--- src/rtl/ysyx_22040386_mem_arbiter_if.sv ---
// ysyx_22040386_mem_arbiter_if: pipeline (IF/MEM) and shared-memory signals of the memory arbiter.
interface ysyx_22040386_mem_arbiter_if #(
    parameter int ADDR_W = 64,
    parameter int DATA_W = 64
);
    logic                i_ARB_if_req_valid;
    logic [ADDR_W-1:0]   i_ARB_if_addr;
    logic                o_ARB_if_req_ready;
    logic                o_ARB_if_resp_valid;
    logic [DATA_W-1:0]   o_ARB_if_rdata;
    logic                i_ARB_mem_req_valid;
    logic                i_ARB_mem_wen;
    logic [ADDR_W-1:0]   i_ARB_mem_addr;
    logic [DATA_W-1:0]   i_ARB_mem_wdata;
    logic [DATA_W/8-1:0] i_ARB_mem_wmask;
    logic                o_ARB_mem_req_ready;
    logic                o_ARB_mem_resp_valid;
    logic [DATA_W-1:0]   o_ARB_mem_rdata;
    logic                i_ARB_flush;
    logic                o_ARB_bus_valid;
    logic                i_ARB_bus_ready;
    logic                o_ARB_bus_wen;
    logic [ADDR_W-1:0]   o_ARB_bus_addr;
    logic [DATA_W-1:0]   o_ARB_bus_wdata;
    logic [DATA_W/8-1:0] o_ARB_bus_wmask;
    logic                i_ARB_bus_resp_valid;
    logic [DATA_W-1:0]   i_ARB_bus_rdata;
    logic                o_ARB_busy;

    modport slave (
        input  i_ARB_if_req_valid, i_ARB_if_addr,
        output o_ARB_if_req_ready, o_ARB_if_resp_valid, o_ARB_if_rdata,
        input  i_ARB_mem_req_valid, i_ARB_mem_wen, i_ARB_mem_addr, i_ARB_mem_wdata, i_ARB_mem_wmask,
        output o_ARB_mem_req_ready, o_ARB_mem_resp_valid, o_ARB_mem_rdata,
        input  i_ARB_flush,
        output o_ARB_bus_valid, o_ARB_bus_wen, o_ARB_bus_addr, o_ARB_bus_wdata, o_ARB_bus_wmask,
        input  i_ARB_bus_ready, i_ARB_bus_resp_valid, i_ARB_bus_rdata,
        output o_ARB_busy
    );

    modport master (
        output i_ARB_if_req_valid, i_ARB_if_addr,
        input  o_ARB_if_req_ready, o_ARB_if_resp_valid, o_ARB_if_rdata,
        output i_ARB_mem_req_valid, i_ARB_mem_wen, i_ARB_mem_addr, i_ARB_mem_wdata, i_ARB_mem_wmask,
        input  o_ARB_mem_req_ready, o_ARB_mem_resp_valid, o_ARB_mem_rdata,
        output i_ARB_flush,
        input  o_ARB_bus_valid, o_ARB_bus_wen, o_ARB_bus_addr, o_ARB_bus_wdata, o_ARB_bus_wmask,
        output i_ARB_bus_ready, i_ARB_bus_resp_valid, i_ARB_bus_rdata,
        input  o_ARB_busy
    );
endinterface

--- src/rtl/ysyx_22040386_mem_arbiter.sv ---
// ysyx_22040386_mem_arbiter: single-outstanding IF/MEM arbiter onto one memory port, MEM has priority.
// Define ARB_STARVE_GUARD_EN to force an IF grant after STARVE_MAX consecutive MEM grants.
module ysyx_22040386_mem_arbiter #(
    parameter int ADDR_W     = 64,
    parameter int DATA_W     = 64,
    parameter int STARVE_MAX = 4
) (
    input logic                       i_ARB_clk,
    input logic                       i_ARB_rst,
    ysyx_22040386_mem_arbiter_if.slave arb
);
    localparam logic [1:0] S_IDLE = 2'd0, S_REQ = 2'd1, S_WAIT = 2'd2, S_RESP = 2'd3;
    localparam logic [1:0] O_NONE = 2'd0, O_IF = 2'd1, O_MEM = 2'd2;

    logic [1:0]          state, state_nxt, owner;
    logic                drop, req_wen;
    logic [ADDR_W-1:0]   req_addr;
    logic [DATA_W-1:0]   req_wdata, if_rdata, mem_rdata;
    logic [DATA_W/8-1:0] req_wmask;
    logic                idle, arb_en, if_ok, force_if, mem_gnt, if_gnt, resp_hit;

    assign idle     = state == S_IDLE;
    assign arb_en   = idle && !i_ARB_rst;
    assign if_ok    = arb.i_ARB_if_req_valid && !arb.i_ARB_flush;
    assign mem_gnt  = arb_en && arb.i_ARB_mem_req_valid && !(force_if && if_ok);
    assign if_gnt   = arb_en && if_ok && !mem_gnt;
    // A response may arrive together with bus_ready, skipping WAIT.
    assign resp_hit = arb.i_ARB_bus_resp_valid &&
                      (state == S_WAIT || (state == S_REQ && arb.i_ARB_bus_ready));

`ifdef ARB_STARVE_GUARD_EN
    localparam int CNT_W = (STARVE_MAX < 8) ? 3 : $clog2(STARVE_MAX + 1);
    logic [CNT_W-1:0] starve_cnt;
    assign force_if = starve_cnt >= CNT_W'(STARVE_MAX);
    always_ff @(posedge i_ARB_clk)
        if (i_ARB_rst || if_gnt)
            starve_cnt <= '0;
        else if (mem_gnt && arb.i_ARB_if_req_valid && !force_if)
            starve_cnt <= starve_cnt + 1'b1;
`else
    assign force_if = STARVE_MAX < 0;
`endif

    always_comb
        state_nxt = idle             ? ((mem_gnt || if_gnt) ? S_REQ : S_IDLE)
                  : state == S_REQ   ? (arb.i_ARB_bus_ready ? (resp_hit ? S_RESP : S_WAIT) : S_REQ)
                  : state == S_WAIT  ? (resp_hit ? S_RESP : S_WAIT)
                  : S_IDLE;

    always_ff @(posedge i_ARB_clk) begin
        if (i_ARB_rst) begin
            state     <= S_IDLE;
            owner     <= O_NONE;
            drop      <= 1'b0;
            req_wen   <= 1'b0;
            req_addr  <= '0;
            req_wdata <= '0;
            req_wmask <= '0;
            if_rdata  <= '0;
            mem_rdata <= '0;
        end else begin
            state <= state_nxt;
            owner <= mem_gnt ? O_MEM : if_gnt ? O_IF : (state == S_RESP) ? O_NONE : owner;
            // Drop is sticky through REQ/WAIT and falls away as RESP returns to IDLE.
            drop  <= (state == S_REQ || state == S_WAIT) && owner == O_IF && (drop || arb.i_ARB_flush);
            if (mem_gnt) begin
                req_wen   <= arb.i_ARB_mem_wen;
                req_addr  <= arb.i_ARB_mem_addr;
                req_wdata <= arb.i_ARB_mem_wdata;
                req_wmask <= arb.i_ARB_mem_wen ? arb.i_ARB_mem_wmask : '0;
            end else if (if_gnt) begin
                req_wen   <= 1'b0;
                req_addr  <= arb.i_ARB_if_addr;
                req_wdata <= '0;
                req_wmask <= '0;
            end
            if (resp_hit && owner == O_MEM)
                mem_rdata <= req_wen ? '0 : arb.i_ARB_bus_rdata;
            if (resp_hit && owner == O_IF && !drop && !arb.i_ARB_flush)
                if_rdata <= arb.i_ARB_bus_rdata;
        end
    end

    assign arb.o_ARB_mem_req_ready  = mem_gnt;
    assign arb.o_ARB_if_req_ready   = if_gnt;
    assign arb.o_ARB_bus_valid      = state == S_REQ;
    assign arb.o_ARB_bus_wen        = req_wen;
    assign arb.o_ARB_bus_addr       = req_addr;
    assign arb.o_ARB_bus_wdata      = req_wdata;
    assign arb.o_ARB_bus_wmask      = req_wmask;
    assign arb.o_ARB_if_resp_valid  = state == S_RESP && owner == O_IF && !drop;
    assign arb.o_ARB_mem_resp_valid = state == S_RESP && owner == O_MEM;
    assign arb.o_ARB_if_rdata       = if_rdata;
    assign arb.o_ARB_mem_rdata      = mem_rdata;
    assign arb.o_ARB_busy           = !idle;
endmodule

--- src/flat_wrapper.sv ---
// flat-port wrapper written by rule: the top's interface ports become plain ports
module ysyx_22040386_mem_arbiter_flat 
#(
    parameter int ADDR_W     = 64,
    parameter int DATA_W     = 64,
    parameter int STARVE_MAX = 4
)
  (i_ARB_clk, i_ARB_rst, arb_i_ARB_if_req_valid, arb_i_ARB_if_addr, arb_o_ARB_if_req_ready, arb_o_ARB_if_resp_valid, arb_o_ARB_if_rdata, arb_i_ARB_mem_req_valid, arb_i_ARB_mem_wen, arb_i_ARB_mem_addr, arb_i_ARB_mem_wdata, arb_i_ARB_mem_wmask, arb_o_ARB_mem_req_ready, arb_o_ARB_mem_resp_valid, arb_o_ARB_mem_rdata, arb_i_ARB_flush, arb_o_ARB_bus_valid, arb_o_ARB_bus_wen, arb_o_ARB_bus_addr, arb_o_ARB_bus_wdata, arb_o_ARB_bus_wmask, arb_i_ARB_bus_ready, arb_i_ARB_bus_resp_valid, arb_i_ARB_bus_rdata, arb_o_ARB_busy);
  ysyx_22040386_mem_arbiter_if #(.ADDR_W(ADDR_W), .DATA_W(DATA_W)) arb_i ();
  input logic i_ARB_clk;
  input logic i_ARB_rst;
  input wire logic [$bits(arb_i.i_ARB_if_req_valid)-1:0] arb_i_ARB_if_req_valid;
  input wire logic [$bits(arb_i.i_ARB_if_addr)-1:0] arb_i_ARB_if_addr;
  output wire logic [$bits(arb_i.o_ARB_if_req_ready)-1:0] arb_o_ARB_if_req_ready;
  output wire logic [$bits(arb_i.o_ARB_if_resp_valid)-1:0] arb_o_ARB_if_resp_valid;
  output wire logic [$bits(arb_i.o_ARB_if_rdata)-1:0] arb_o_ARB_if_rdata;
  input wire logic [$bits(arb_i.i_ARB_mem_req_valid)-1:0] arb_i_ARB_mem_req_valid;
  input wire logic [$bits(arb_i.i_ARB_mem_wen)-1:0] arb_i_ARB_mem_wen;
  input wire logic [$bits(arb_i.i_ARB_mem_addr)-1:0] arb_i_ARB_mem_addr;
  input wire logic [$bits(arb_i.i_ARB_mem_wdata)-1:0] arb_i_ARB_mem_wdata;
  input wire logic [$bits(arb_i.i_ARB_mem_wmask)-1:0] arb_i_ARB_mem_wmask;
  output wire logic [$bits(arb_i.o_ARB_mem_req_ready)-1:0] arb_o_ARB_mem_req_ready;
  output wire logic [$bits(arb_i.o_ARB_mem_resp_valid)-1:0] arb_o_ARB_mem_resp_valid;
  output wire logic [$bits(arb_i.o_ARB_mem_rdata)-1:0] arb_o_ARB_mem_rdata;
  input wire logic [$bits(arb_i.i_ARB_flush)-1:0] arb_i_ARB_flush;
  output wire logic [$bits(arb_i.o_ARB_bus_valid)-1:0] arb_o_ARB_bus_valid;
  output wire logic [$bits(arb_i.o_ARB_bus_wen)-1:0] arb_o_ARB_bus_wen;
  output wire logic [$bits(arb_i.o_ARB_bus_addr)-1:0] arb_o_ARB_bus_addr;
  output wire logic [$bits(arb_i.o_ARB_bus_wdata)-1:0] arb_o_ARB_bus_wdata;
  output wire logic [$bits(arb_i.o_ARB_bus_wmask)-1:0] arb_o_ARB_bus_wmask;
  input wire logic [$bits(arb_i.i_ARB_bus_ready)-1:0] arb_i_ARB_bus_ready;
  input wire logic [$bits(arb_i.i_ARB_bus_resp_valid)-1:0] arb_i_ARB_bus_resp_valid;
  input wire logic [$bits(arb_i.i_ARB_bus_rdata)-1:0] arb_i_ARB_bus_rdata;
  output wire logic [$bits(arb_i.o_ARB_busy)-1:0] arb_o_ARB_busy;
  assign arb_i.i_ARB_if_req_valid = arb_i_ARB_if_req_valid;
  assign arb_i.i_ARB_if_addr = arb_i_ARB_if_addr;
  assign arb_o_ARB_if_req_ready = arb_i.o_ARB_if_req_ready;
  assign arb_o_ARB_if_resp_valid = arb_i.o_ARB_if_resp_valid;
  assign arb_o_ARB_if_rdata = arb_i.o_ARB_if_rdata;
  assign arb_i.i_ARB_mem_req_valid = arb_i_ARB_mem_req_valid;
  assign arb_i.i_ARB_mem_wen = arb_i_ARB_mem_wen;
  assign arb_i.i_ARB_mem_addr = arb_i_ARB_mem_addr;
  assign arb_i.i_ARB_mem_wdata = arb_i_ARB_mem_wdata;
  assign arb_i.i_ARB_mem_wmask = arb_i_ARB_mem_wmask;
  assign arb_o_ARB_mem_req_ready = arb_i.o_ARB_mem_req_ready;
  assign arb_o_ARB_mem_resp_valid = arb_i.o_ARB_mem_resp_valid;
  assign arb_o_ARB_mem_rdata = arb_i.o_ARB_mem_rdata;
  assign arb_i.i_ARB_flush = arb_i_ARB_flush;
  assign arb_o_ARB_bus_valid = arb_i.o_ARB_bus_valid;
  assign arb_o_ARB_bus_wen = arb_i.o_ARB_bus_wen;
  assign arb_o_ARB_bus_addr = arb_i.o_ARB_bus_addr;
  assign arb_o_ARB_bus_wdata = arb_i.o_ARB_bus_wdata;
  assign arb_o_ARB_bus_wmask = arb_i.o_ARB_bus_wmask;
  assign arb_i.i_ARB_bus_ready = arb_i_ARB_bus_ready;
  assign arb_i.i_ARB_bus_resp_valid = arb_i_ARB_bus_resp_valid;
  assign arb_i.i_ARB_bus_rdata = arb_i_ARB_bus_rdata;
  assign arb_o_ARB_busy = arb_i.o_ARB_busy;
  ysyx_22040386_mem_arbiter #(.ADDR_W(ADDR_W), .DATA_W(DATA_W), .STARVE_MAX(STARVE_MAX)) u_core (.i_ARB_clk(i_ARB_clk), .i_ARB_rst(i_ARB_rst), .arb(arb_i));
endmodule
--- config.mk ---
export PLATFORM = asap7
export DESIGN_NAME = ysyx_22040386_mem_arbiter_flat
export DESIGN_NICKNAME = d
export VERILOG_FILES = /design/src/rtl/ysyx_22040386_mem_arbiter_if.sv /design/src/rtl/ysyx_22040386_mem_arbiter.sv /design/src/flat_wrapper.sv
export SDC_FILE = /design/constraint.sdc
export NUM_CORES = 1
export LEC_CHECK = 0
export BUFFER_PORTS_ARGS = -buffer_cell BUFx2_ASAP7_75t_R
export CAP_MARGIN = 30
export CORE_MARGIN = 0.5
export CORE_UTILIZATION = 35
export CORNER = BC
export DETAILED_ROUTE_END_ITERATION = 7
export GPL_TIMING_DRIVEN = 0
export PLACE_DENSITY_LB_ADDON = 0.12
export SYNTH_ARGS = -nofsm -noshare
export SYNTH_HDL_FRONTEND = slang
export SYNTH_SLANG_ARGS = --single-unit
--- constraint.sdc ---
# times in ps, capacitances in fF
create_clock -name i_ARB_clk -period 400 [get_ports i_ARB_clk]
set_clock_uncertainty 10 [all_clocks]
set_input_delay 20 -clock i_ARB_clk [delete_from_list [all_inputs] [get_ports i_ARB_clk]]
set_output_delay 20 -clock i_ARB_clk [all_outputs]
set_load 1 [all_outputs]
# Word level (Yosys, flattened, before mapping)
# Cells that the tools add are included.
totals:
  output_inout_bits: 271
  elab_cells: 64
  inputBits: 272
  reg_bits: 270
op_classes:
  muxes: 19
  n_eq_ne: 5
  n_reduce_logical: 30
ops:
  columns: ["op", "n"]
  rows:
  - ["64-bit 2-to-1 mux", 5]
  - ["8-bit 2-to-1 mux", 3]
  - ["1-bit logical AND", 16]
  - ["2-bit 2-to-1 mux", 7]
  - ["2-bit equality test (second input constant)", 3]
  - ["1-bit logical NOT", 5]
  - ["2-bit by 1-bit equality test with 1-bit output (second input constant)", 2]
  - ["1-bit logical OR", 4]
  - ["1-bit 2-to-1 mux", 4]
  - ["2-bit nonzero test", 2]
  - ["3-bit nonzero test", 1]
  - ["2-bit logical NOT", 1]
  - ["2-bit OR reduction", 1]

# Longest topological paths before layout
# Gate-level depths: netlist of the first run.
logic_depth:
  depth_word: 8
  mapped_depth: 8
  mapped_depth_nobuf: 6

# Least setup slack after synthesis of the first run
# No wires, ideal clock.
synth_timing:
  kind: "flip-flop to flip-flop"
  from: "register u_core.state[1]"
  to: "register u_core.if_rdata[56] (netlist: u_core.arb.o_ARB_if_rdata[56])"
  arrival_time_ps: 174.1
  path_buffers: 2
  synth_period_minus_slack_ps: 199.3
  slack_ps: 200.7
  setup_time_ps: 15.2
  required_ps: 374.8
  path_stages_with_launch: 7
  path_cell_list: "DFFHQNx1 INVx1 NAND2x1 BUFx2 BUFx2 AO211x2 OA211x2"
synth_between:
  elab_chain_cells: 7
  elab_cells_between_ends: 8
  classes_between: "2 x eq/ne; 6 x reduce/logical"
synth_lines:
  columns: ["item", "line_no", "rtl"]
  rows:
  - ["start: declaration", "ysyx_22040386_mem_arbiter.sv:15", "logic [1:0] state, state_nxt, owner;"]
  - ["start signal: assignment", "ysyx_22040386_mem_arbiter.sv:62", "state <= state_nxt;"]
  - ["2-bit by 1-bit equality test with 1-bit output", "ysyx_22040386_mem_arbiter.sv:29", "(state == S_WAIT || (state == S_REQ && arb.i_ARB_bus_ready));"]
  - ["1-bit logical AND", "ysyx_22040386_mem_arbiter.sv:29", null]
  - ["1-bit logical OR *", "ysyx_22040386_mem_arbiter.sv:29", null]
  - ["1-bit logical AND *", "ysyx_22040386_mem_arbiter.sv:28", "assign resp_hit = arb.i_ARB_bus_resp_valid &&"]
  - ["1-bit logical AND * (3 in series)", "ysyx_22040386_mem_arbiter.sv:79", "if (resp_hit && owner == O_IF && !drop && !arb.i_ARB_flush)"]
  - ["end signal: assignment", "ysyx_22040386_mem_arbiter.sv:80", "if_rdata <= arb.i_ARB_bus_rdata;"]
  - ["end: declaration", "ysyx_22040386_mem_arbiter.sv:18", "logic [DATA_W-1:0] req_wdata, if_rdata, mem_rdata;"]
# Mark *: on every way between the ends. The rest lies on a longest branch, timed or not.
# A chain may end at the register's enable or synchronous reset.

# Worst setup path in the final report of the first run
layout_timing:
  from: "register u_core.state[0]"
  to: "output arb_o_ARB_mem_req_ready"
layout_between:
  elab_chain_cells: 3
layout_lines:
  columns: ["item", "line_no", "rtl"]
  rows:
  - ["2-bit logical NOT", "ysyx_22040386_mem_arbiter.sv:22", "assign idle = state == S_IDLE;"]
  - ["1-bit logical AND", "ysyx_22040386_mem_arbiter.sv:23", "assign arb_en = idle && !i_ARB_rst;"]
  - ["1-bit logical AND", "ysyx_22040386_mem_arbiter.sv:25", "assign mem_gnt = arb_en && arb.i_ARB_mem_req_valid && !(force_if && if_ok);"]
  - ["end: declaration", "flat_wrapper.sv:22", "output wire logic [$bits(arb_i.o_ARB_mem_req_ready)-1:0] arb_o_ARB_mem_req_ready;"]
# Every way passes these cells.

==> impl_results.md, run 1 <==
* P&R area growth vs syn at 54.5%
* Multi-input gate area at 97.1 um2
* Setup-failing EPs final at 0
* Startpoint Class: flip-flop
* WHS at -1.45 ps
* Syn Inst Count at 1,592
* Maximum fanout along the worst path at 10
* Cell accounting for the most synthesized area: DFFHQNx1
* Final Cycle Share at 68.3%
* Minimum clock period at 273 ps
* Register area share after synthesis at 38.8%
* CTS tree: built
* Synth Cell Area at 203 um2
* Top-count cell post-synth: INVx1
* Clock Tree Root: BUFx8
* Pre-CTS setup slack at 177 ps
* Power Dens Cells at 8320 nW/um2
* Largest cells by area after synthesis: DFFHQNx1, OA211x2, AO211x2
* Final Hold Violating Endpoints at 2
* Gp weighted congestion at 0.584
* Reg2reg setup slack at 160 ps
* Fin Setup TNS at 0 ps
* Vias in the first global route at between 15,000 and 20,000
* Mean number of vias per cell at 6.50
* Synth top cells by count: INVx1, DFFHQNx1, OA211x2
* Overall Global Routing Usage at around an eighth
* Die W at 25.1 um
* Post-CTS Setup Inserts at 0
* Yosys warnings at 1
* Max clock buf depth at 3
* Fill cell instance count of the final layout at 3,059
* Main flop type after synthesis: DFFHQNx1
* Share of layout cells above drive strength 1 at 60.7%
* Drt initial violations at roughly 310
* Yosys reg bits at 270
* VDD IR-drop max at slightly below 5000 uV
* Register area at 78.7 um2
* Final ANT Viol Nets at 0
* Worst skew pair latency at between 60 and 70 ps
* Max_slew headroom at 76.9%
* DRC viols at 0
* Unrepaired setup endpoints after global routing: no
* Type of the most critical hold path: in2reg
* DR WL/cell at between 2 and 2.5 um
* F_max at 3660 MHz
* Status: finished, violations left
* Via count at a little over 20,000
* Crit path kind: reg2out
* Post-synth cell types at 25
* Max Cap Viol at 0
* Port bufs at 541
* Synth top area share at slightly below 40%
* # clock sinks at 270
* Diode count at 0
* Post-Synthesis Net Count at 1,864
* Worst-margin pin slew at between 70 and 80 ps
* Routed WL at 6730 um
* Violated checks: negative hold slack
* Core footprint at about 580 um2
* Required time worst endpoint at between 300 and 400 ps
* Pin count of the biggest net entering global routing at 25
* Final worst slack at ~130 ps
* FFs w/ async S/R, synth at 0%
* First-pass GRT wire length at 9630 um
* Pins Over Slew Limit at 0
* Num CTS Buffers at 17
* Die area at 629 um2
* Hpwl dp at 4720 um
* Mean Syn Cell Area at 0.127 um2
* Initial Util at 35.1%
* Lkg Pwr at 0.199 uW
* Clock transition at the registers of the reported paths at around 19 ps
* DR pass1 iterations at 4
* Ports at 543
* H-tree depth at 1
* Worst setup EP type: output pin
* Die H at 25.1 um
* Layout Nets at 3,234
* Overflow left after global routing at 0
* Resize count post-CTS at 0
* Worst EP arrival at 243 ps
* Rows at 89
[logic make-up after synthesis]
group                  count (synthesis)  synth area share, %
AO/OA/AOI/OAI                        539                 35.5
AND/OR/NAND/NOR                      285                 12.4
flip-flops                           270                 38.8
buffers and inverters                498                 13.4
[path summary, 6_finish.rpt]
path                                                     from  cells after the start                                     endpoint
setup reg to reg                   u_core.state[0]$_SDFF_PP0_                     10  u_core.arb.o_ARB_bus_wdata[43]$_SDFFE_PP0P_
setup / recovery                   u_core.state[0]$_SDFF_PP0_                      6                      arb_o_ARB_mem_req_ready
hold reg to reg   u_core.arb.o_ARB_mem_rdata[21]$_SDFFE_PP0P_                      2  u_core.arb.o_ARB_mem_rdata[21]$_SDFFE_PP0P_
hold / removal                         arb_i_ARB_mem_addr[37]                      6   u_core.arb.o_ARB_bus_addr[37]$_SDFFE_PP0P_
[routing by layer]
layer	wire length, um	track usage (%)
M2	2560	26.5
M3	3190	22.9
M4	662	4.78
M5	320	4.32
M6	0	0
M7	0	0
[state kept, by name, indices dropped and copies added, names as in the netlist]
| name | flops |
|---|---|
| u_core.arb.o_ARB_bus_addr | 64 |
| u_core.arb.o_ARB_bus_wdata | 64 |
| u_core.arb.o_ARB_bus_wen | 1 |
| u_core.arb.o_ARB_bus_wmask | 8 |
| u_core.arb.o_ARB_if_rdata | 64 |
| u_core.arb.o_ARB_mem_rdata | 64 |
| u_core.drop | 1 |
| u_core.owner | 2 |
| u_core.state | 2 |
[power breakdown]
part           switching, uW  total, uW  internal, uW
Clock                    401        864           464
Combinational            296        633           337
Sequential              30.6       1110          1080
Total                    727       2610          1880
[stage by stage]
stage          hold WS (ps)  util, %  cell area (um2)  cells  total power (uW)
2_1_floorplan          14.8        -              203   1592              1420
3_3_place_gp           28.3     42.9              248   2311              1590
3_5_place_dp           28.4     42.9              248   2311              1590
4_1_cts               -39.7     50.0              289   2806              2540
5_1_grt              -0.807     54.3              314   3148              2670
6_report              -1.45     54.3              314   3148              2610
[placed cells by master (no fill, tap or decap)]
cell and n:
AO222x2 1, INVx1 339, BUFx3 16, OA211x2 194, OR3x1 2, INVx5 1, OR5x1 2, BUFx2 1483
OAI21x1 4, INVx3 1, BUFx16f 14, OR3x2 1, AND2x2 4, BUFx24 2, BUFx12 1, AOI21x1 74
AND2x4 1, AO21x1 137, AO211x2 64, BUFx8 3, NAND2x2 1, DFFHQNx1 270, BUFx6f 2, AND4x1 2
AND3x1 68, AOI221x1 64, NOR2x1 65, BUFx4f 10, NAND2x1 139, INVx2 3, INVx13 1, OA21x2 1
[critical path: stages, from the launching register on]
cell and delay, ps:
DFFHQNx1 54, AND2x4 20, INVx2 6, OR3x2 33
INVx2 12, BUFx2 30, BUFx2 20
[layout make-up]
type / instances / area share (%)
flip-flops and latches: 270 / 25.1
well taps: 178 / 1.66
multi-input cells: 824 / 31.0
inverters: 342 / 4.78
plain buffers: 156 / 3.86
clock inverters: 3 / 0.126
clock buffers: 24 / 2.07
repair buffers: 1351 / 31.4
[what timing repair did]
action                                  CTS  global route
hold buffers                            468           342
endpoints found under the setup margin    0             0
endpoints found under the hold margin   269           197
Power figures use the tool's default switching activity.
==> run 2, diff against run 1 <==
clock period = 270 ps   (was 400 ps; I/O delays follow)
==> run 2 against run 1 <==
  * The run still ends with negative hold slack unresolved
  * Wire length up 2.1%
  * Count of clock-buffer cells in the layout did not move
  * Final area is 3.1% higher
  * Non-clock buffer count increased by 132
  * Sequential share of layout area is 0.74 points lower
  * Die area stayed put
  * Register-to-register slack worse by 150 ps
  * Combinational power up 53%
  * Power rose by 49%
  * Sequential power increased by 49%
  * Final cell count grew 4.2%
  * Critical path depth grew 4
  * Critical endpoint is now u_core.arb.o_ARB_bus_wdata[32]$_SDFFE_PP0P_
  * Largest power group unchanged
==> impl_results.md, run 2 (same netlist as run 1, synthesis figures left out) <==
* Status: finished, violations left (unchanged)
* Violated checks: negative hold slack (unchanged)
* Reg2reg setup slack at 12 ps (was 160 ps)
* Mean number of vias per cell at 6.43 (was 6.50)
* Overall Power at 3890 uW (was 2610 uW)
* Worst-margin pin slew at 75.8 ps (was 74.0 ps)
* Die W at 25.1 um (unchanged)
* Unrepaired setup endpoints after global routing: no (unchanged)
* Via count at 21,100 (was 20,500)
* Vias in the first global route at 18,300 (unchanged)
* Maximum fanout along the worst path at 12 (was 10)
* Drt initial violations at 336 (was 308)
* Max clock buf depth at 3 (unchanged)
* Minimum clock period at 258 ps
* CP Launch Point: u_core.state[0]$_SDFF_PP0_ (unchanged)
* Required time worst endpoint at 316 ps (was 370 ps)
* Startpoint Class: flip-flop (unchanged)
* Clock transition at the registers of the reported paths at 16 ps (was 19 ps)
* Final Cycle Share at 95.5%
* Area after DPL at 248 um2 (unchanged)
* Utilization after layout at 56.0% (was 54.3%)
* Worst EP arrival at 304 ps (was 243 ps)
* Most common cell after layout, fill and taps aside: BUFx2 (unchanged)
* Max Cap Viol at 0 (unchanged)
* Routed WL at 6870 um (was 6730 um)
* Cells on worst reg2reg path at 10 (unchanged)
* WHS at -0.0562 ps (was -1.45 ps)
* VDD IR-drop max at 7210 uV (was 4830 uV)
* # clock sinks at 270 (unchanged)
* Power Dens Cells at 12,100 nW/um2 (was 8320 nW/um2)
* Port bufs at 541 (unchanged)
* Hold path cells at 7 (was 6)
* Hold Crit Endpoint: u_core.arb.o_ARB_bus_wdata[23]$_SDFFE_PP0P_ (was u_core.arb.o_ARB_bus_addr[37]$_SDFFE_PP0P_)
* Finished Cell Area at 323 um2 (was 314 um2)
* Share of layout cells above drive strength 1 at 62.5% (was 60.7%)
* DRC viols at 0 (unchanged)
* Final ANT Viol Nets at 0 (unchanged)
* CTS tree: built (unchanged)
* Rows at 89 (unchanged)
* Clock Tree Root: BUFx8 (unchanged)
* RR Endpoint: u_core.arb.o_ARB_bus_wdata[32]$_SDFFE_PP0P_ (was u_core.arb.o_ARB_bus_wdata[43]$_SDFFE_PP0P_)
* Pins Over Slew Limit at 0 (unchanged)
* Hpwl dp at 4720 um (unchanged)
* Overflow left after global routing at 0 (unchanged)
* Die area at 629 um2 (unchanged)
* Gp weighted congestion at 0.584 (unchanged)
* Final Hold Violating Endpoints at 1 (was 2)
* Type of the most critical hold path: in2reg (unchanged)
* First-pass GRT wire length at 9630 um (unchanged)
* Worst skew pair latency at 68 ps (was 66 ps)
* DR WL/cell at 2.09 um (was 2.14 um)
* Most frequent cells in the layout: BUFx2, INVx1, DFFHQNx1 (unchanged)
* Overall Global Routing Usage at 11.9% (unchanged)
* Fin Setup TNS at 0 ps (unchanged)
* DR pass1 iterations at 4 (unchanged)
* HP Start: arb_i_ARB_mem_wdata[23] (was arb_i_ARB_mem_addr[37])
* Initial Util at 35.1% (unchanged)
* Worst setup EP type: flip-flop (was output pin)
* Reg-to-reg startpoint: u_core.state[0]$_SDFF_PP0_ (unchanged)
* P&R area growth vs syn at 59.2% (was 54.5%)
* Pin count of the biggest net entering global routing at 25 (unchanged)
* Max_slew headroom at 76.3% (was 76.9%)
* Lkg Pwr at 0.207 uW (was 0.199 uW)
* Setup-failing EPs final at 0 (unchanged)
* Diode count at 0 (unchanged)
* F_max at slightly below 4000 MHz
* Core footprint at 577 um2 (unchanged)
* Crit path kind: reg2reg (was reg2out)
* Num CTS Buffers at 17 (unchanged)
* Die H at 25.1 um (unchanged)
* H-tree depth at 1 (unchanged)
* Ports at 543 (unchanged)
* Layout Nets at 3,366 (was 3,234)
run 2: changes by cell type in the layout (fill, tap and decap cells not counted):
cell	previous run	this run
DFFHQNx1	270	268
DFFHQNx2	0	2
BUFx2	1483	1615
run 2: critical path, cell delays in order (launching register included):
cell	delay, ps
DFFHQNx2	51
AND2x4	18
INVx2	6
OR3x2	33
INVx2	28
BUFx6f	24
BUFx4f	23
NAND2x1	8
BUFx2	15
AOI21x1	7
BUFx2	15
run 2: power by group:
part           switching (uW)  total (uW)  leakage, uW  internal [uW]
registers                45.4        1650       0.0443           1600
logic                     448         969        0.156            521
clock network             593        1280      0.00677            687
run 2: routing by layer:
layer / vias to the layer above / wire (um) / GRT usage, % / share of wire (%)
M7: - / 0 / 0 / 0
M6: 0 / 0 / 0 / 0
M5: 2 / 330 / 4.32 / 4.8
M4: 389 / 648 / 4.78 / 9.4
M3: 1326 / 3300 / 22.9 / 48
M2: 11100 / 2590 / 26.5 / 38
M1: 8297 / - / - / -
run 2: cell type report:
cell class,instances,area [um2]
Fill cell,2986,254
Clock buffer,24,6.50
Timing Repair Buffer,1484,108
Buffer,155,12.0
Inverter,342,15.0
Multi-Input combinational cell,824,97.1
Tap cell,178,5.19
Clock inverter,3,0.394
Sequential cell,270,78.8
run 2: worst max path at each step:
| stage | to | slack (ps) | cells past startpoint |
|---|---|---|---|
| final | u_core.arb.o_ARB_bus_wdata[32]$_SDFFE_PP0P_ | 12 | 10 |
| after global routing | u_core.arb.o_ARB_bus_wdata[43]$_SDFFE_PP0P_ | 5 | 10 |
| after CTS | arb_o_ARB_mem_req_ready | 1 | 6 |
| after detailed placement | u_core.arb.o_ARB_if_rdata[51]$_SDFFE_PP0P_ | 47 | 6 |
| after global placement | u_core.arb.o_ARB_if_rdata[51]$_SDFFE_PP0P_ | 48 | 6 |
| after floorplan | u_core.arb.o_ARB_if_rdata[56]$_SDFFE_PP0P_ | 71 | 6 |
run 2: stage by stage:
| stage | worst slack [ps] | instances |
|---|---|---|
| floorplan | 70.7 | 1592 |
| global placement | 48.2 | 2311 |
| detailed placement | 47.3 | 2311 |
| CTS | 1.00 | 2806 |
| global route | 4.58 | 3280 |
| finish | 12.1 | 3280 |
run 2: timing repair:
item / 4_1_cts / 5_1_grt
setup buffers: 0 / 0
hold buffers: 468 / 475
resized for setup: 0 / 2
setup endpoints to repair: 0 / 1
hold endpoints to repair: 270 / 260
==> run 3, diff against run 2 <==
clock period = 260 ps   (was 270 ps; I/O delays follow)
==> run 3 against run 2 <==
  * The flow still finishes with violations (negative hold slack)
  * Critical endpoint is now u_core.arb.o_ARB_bus_wdata[33]$_SDFFE_PP0P_
  * Largest cell class unchanged
  * Critical path type unchanged
  * Die area unchanged
  * Global-route usage about the same
  * Worst setup slack worse by 3.8 ps
  * Via count grew 0.30%
==> impl_results.md, run 3 (same netlist as run 1, synthesis figures left out) <==
* Port bufs at 541 (unchanged)
* Status: finished, violations left (unchanged)
* Hpwl dp at 4720 um (unchanged)
* Lkg Pwr at 0.208 uW (was 0.207 uW)
* Violated checks: negative hold slack (unchanged)
* Diode count at 0 (unchanged)
* Cells on worst reg2reg path at 10 (unchanged)
* RR Endpoint: u_core.arb.o_ARB_bus_wdata[33]$_SDFFE_PP0P_ (was u_core.arb.o_ARB_bus_wdata[32]$_SDFFE_PP0P_)
* Required time worst endpoint at 306 ps (was 316 ps)
* H-tree depth at 1 (unchanged)
* Routed WL at 6890 um (was 6870 um)
* Crit path capture: u_core.arb.o_ARB_bus_wdata[33]$_SDFFE_PP0P_ (was u_core.arb.o_ARB_bus_wdata[32]$_SDFFE_PP0P_)
* Unrepaired setup endpoints after global routing: no (unchanged)
* Die H at 25.1 um (unchanged)
* Num CTS Buffers at 17 (unchanged)
* Final ANT Viol Nets at 0 (unchanged)
* Rows at 89 (unchanged)
* Most frequent cells in the layout: BUFx2, INVx1, DFFHQNx1 (unchanged)
* Layout Nets at 3,372 (was 3,366)
* Reg2reg setup slack at 8 ps (was 12 ps)
* Worst EP arrival at 297 ps (was 304 ps)
* Die W at 25.1 um (unchanged)
* Fin Setup TNS at 0 ps (unchanged)
* Pin count of the biggest net entering global routing at 25 (unchanged)
* Ports at 543 (unchanged)
* CP Launch Point: u_core.state[0]$_SDFF_PP0_ (unchanged)
* VDD IR-drop max at 7240 uV (was 7210 uV)
* Share of layout cells above drive strength 1 at 62.5% (about the same)
* Worst setup EP type: flip-flop (unchanged)
* Fill cell instance count of the final layout at 2,989 (was 2,986)
* Initial Util at 35.1% (unchanged)
* CP Cell Sequence: AND2x4 -> INVx2 -> OR3x2 -> INVx3 -> BUFx6f -> BUFx4f -> NAND2x1 -> BUFx2 -> AOI21x1 -> BUFx2 (was AND2x4 -> INVx2 -> OR3x2 -> INVx2 -> BUFx6f -> BUFx4f -> NAND2x1 -> BUFx2 -> AOI21x1 -> BUFx2)
* First-pass GRT wire length at 9630 um (about the same)
* Final Cycle Share at 96.8% (was 95.5%)
* Critical Path Stages at 10 (unchanged)
* DR WL/cell at 2.10 um (was 2.09 um)
* Clock transition at the registers of the reported paths at 19 ps (was 16 ps)
* Setup-failing EPs final at 0 (unchanged)
* Final Hold Violating Endpoints at 1 (unchanged)
* Pins Over Slew Limit at 0 (unchanged)
* Die area at 629 um2 (unchanged)
* Slowest library cell on the worst path: DFFHQNx2 (unchanged)
* Crit path kind: reg2reg (unchanged)
* Core footprint at 577 um2 (unchanged)
* Worst-margin pin slew at 76.0 ps (was 75.8 ps)
* P&R area growth vs syn at 59.5% (was 59.2%)
* DRC viols at 0 (unchanged)
* Type of the most critical hold path: in2reg (unchanged)
* Via count at 21,100 (about the same)
* Vias in the first global route at 18,300 (about the same)
* Max Cap Viol at 0 (unchanged)
* CTS tree: built (unchanged)
* CP top delay family: buffers and inverters (unchanged)
* Worst skew pair latency at 68 ps (about the same)
* # clock sinks at 270 (unchanged)
* Overflow left after global routing at 0 (unchanged)
* Utilization after layout at 56.0% (about the same)
* Crit-path max cell delay at 51 ps (about the same)
* Startpoint Class: flip-flop (unchanged)
* Max clock buf depth at 3 (unchanged)
* Gp weighted congestion at 0.584 (unchanged)
* CP bufs+invs at 6 (unchanged)
* Clock Tree Root: BUFx8 (unchanged)
* Most common cell after layout, fill and taps aside: BUFx2 (unchanged)
* Max_slew headroom at 76.2% (was 76.3%)
* WHS at -0.444 ps (was -0.0562 ps)
* Reg-to-reg startpoint: u_core.state[0]$_SDFF_PP0_ (unchanged)
* DR pass1 iterations at 4 (unchanged)
* Drt initial violations at 314 (was 336)
* Overall Global Routing Usage at 11.9% (about the same)
* Minimum clock period at 252 ps (was 258 ps)
* Power Dens Cells at 12,500 nW/um2 (was 12,100 nW/um2)
* Mean number of vias per cell at 6.43 (about the same)
* Maximum fanout along the worst path at 12 (unchanged)
* F_max at 3970 MHz (was 3880 MHz)
* Critical Path Most Common Cell: BUFx2
-- run 3: changes by cell type in the layout (fill, tap and decap cells not counted), sizes merged --
cell  before   now
BUF     1663  1669
-- run 3: worst min-delay path by stage --
| stage | cells past startpoint | slack (ps) | to | startpoint |
|---|---|---|---|---|
| finish | 7 | -0.4 | u_core.arb.o_ARB_bus_wmask[0]$_SDFFE_PP0P_ | arb_i_ARB_mem_wmask[0] |
| global route | 7 | -0.7 | u_core.arb.o_ARB_bus_addr[31]$_SDFFE_PP0P_ | arb_i_ARB_mem_addr[31] |
| CTS | 3 | -47 | u_core.arb.o_ARB_bus_addr[3]$_SDFFE_PP0P_ | arb_i_ARB_if_addr[3] |
| detailed placement | 3 | 21 | u_core.arb.o_ARB_bus_wdata[38]$_SDFFE_PP0P_ | arb_i_ARB_mem_wdata[38] |
| global placement | 3 | 21 | u_core.arb.o_ARB_bus_wmask[2]$_SDFFE_PP0P_ | arb_i_ARB_mem_wmask[2] |
| floorplan | 2 | 8 | u_core.arb.o_ARB_bus_wmask[0]$_SDFFE_PP0P_ | arb_i_ARB_mem_wmask[0] |
-- run 3: worst min-delay path, stage by stage --
cell	delay (ps)
BUFx2	12
BUFx2	13
BUFx2	13
NAND2x1	8
BUFx2	13
AOI21x1	6
BUFx2	13
-- run 3: report_power, final --
group	internal, uW	leakage (uW)	total, uW	switching, uW
logic	542	0.156	1010	466
registers	1660	0.0443	1710	47.2
clock network	713	0.00677	1330	615
total	2920	0.208	4050	1130
-- run 3: final cells by class --
| cell class | instances | area (um2) | area share, % |
|---|---|---|---|
| multi-input cells | 824 | 97.1 | 30.0 |
| clock buffers | 24 | 6.50 | 2.01 |
| plain buffers | 155 | 12.0 | 3.72 |
| well taps | 178 | 5.19 | 1.60 |
| repair buffers | 1490 | 109 | 33.6 |
| flip-flops and latches | 270 | 78.8 | 24.3 |
| inverters | 342 | 15.0 | 4.64 |
| clock inverters | 3 | 0.394 | 0.122 |
-- run 3: per-stage QoR --
step / area, um2 / power [uW] / setup WS, ps / std cells / hold WS, ps
2_1_floorplan: 203 / 2190 / 60.7 / 1592 / 7.84
5_1_grt: 324 / 4140 / 0.572 / 3286 / -0.716
6_report: 324 / 4050 / 8.29 / 3286 / -0.444
3_3_place_gp: 248 / 2450 / 38.2 / 2311 / 21.3
3_5_place_dp: 248 / 2450 / 37.3 / 2311 / 21.4
4_1_cts: 289 / 3900 / 4.98 / 2805 / -46.7
-- run 3: what timing repair did --
| item | CTS | global route |
|---|---|---|
| gates resized for setup | 2 | 1 |
| hold buffers | 468 | 481 |
| hold endpoints to repair | 270 | 266 |
| endpoints found under the setup margin | 1 | 31 |
| setup buffers | 0 | 0 |
| pin swaps | 0 | 0 |
-- run 3: metal layers --
| metal | global-route usage (%) | up-vias | wire [um] |
|---|---|---|---|
| M1 | - | 8309 | - |
| M2 | 26.5 | 11100 | 2580 |
| M3 | 22.9 | 1316 | 3340 |
| M4 | 4.78 | 383 | 651 |
| M5 | 4.33 | 2 | 327 |
| M6 | 0 | 0 | 0 |
| M7 | 0 | - | 0 |
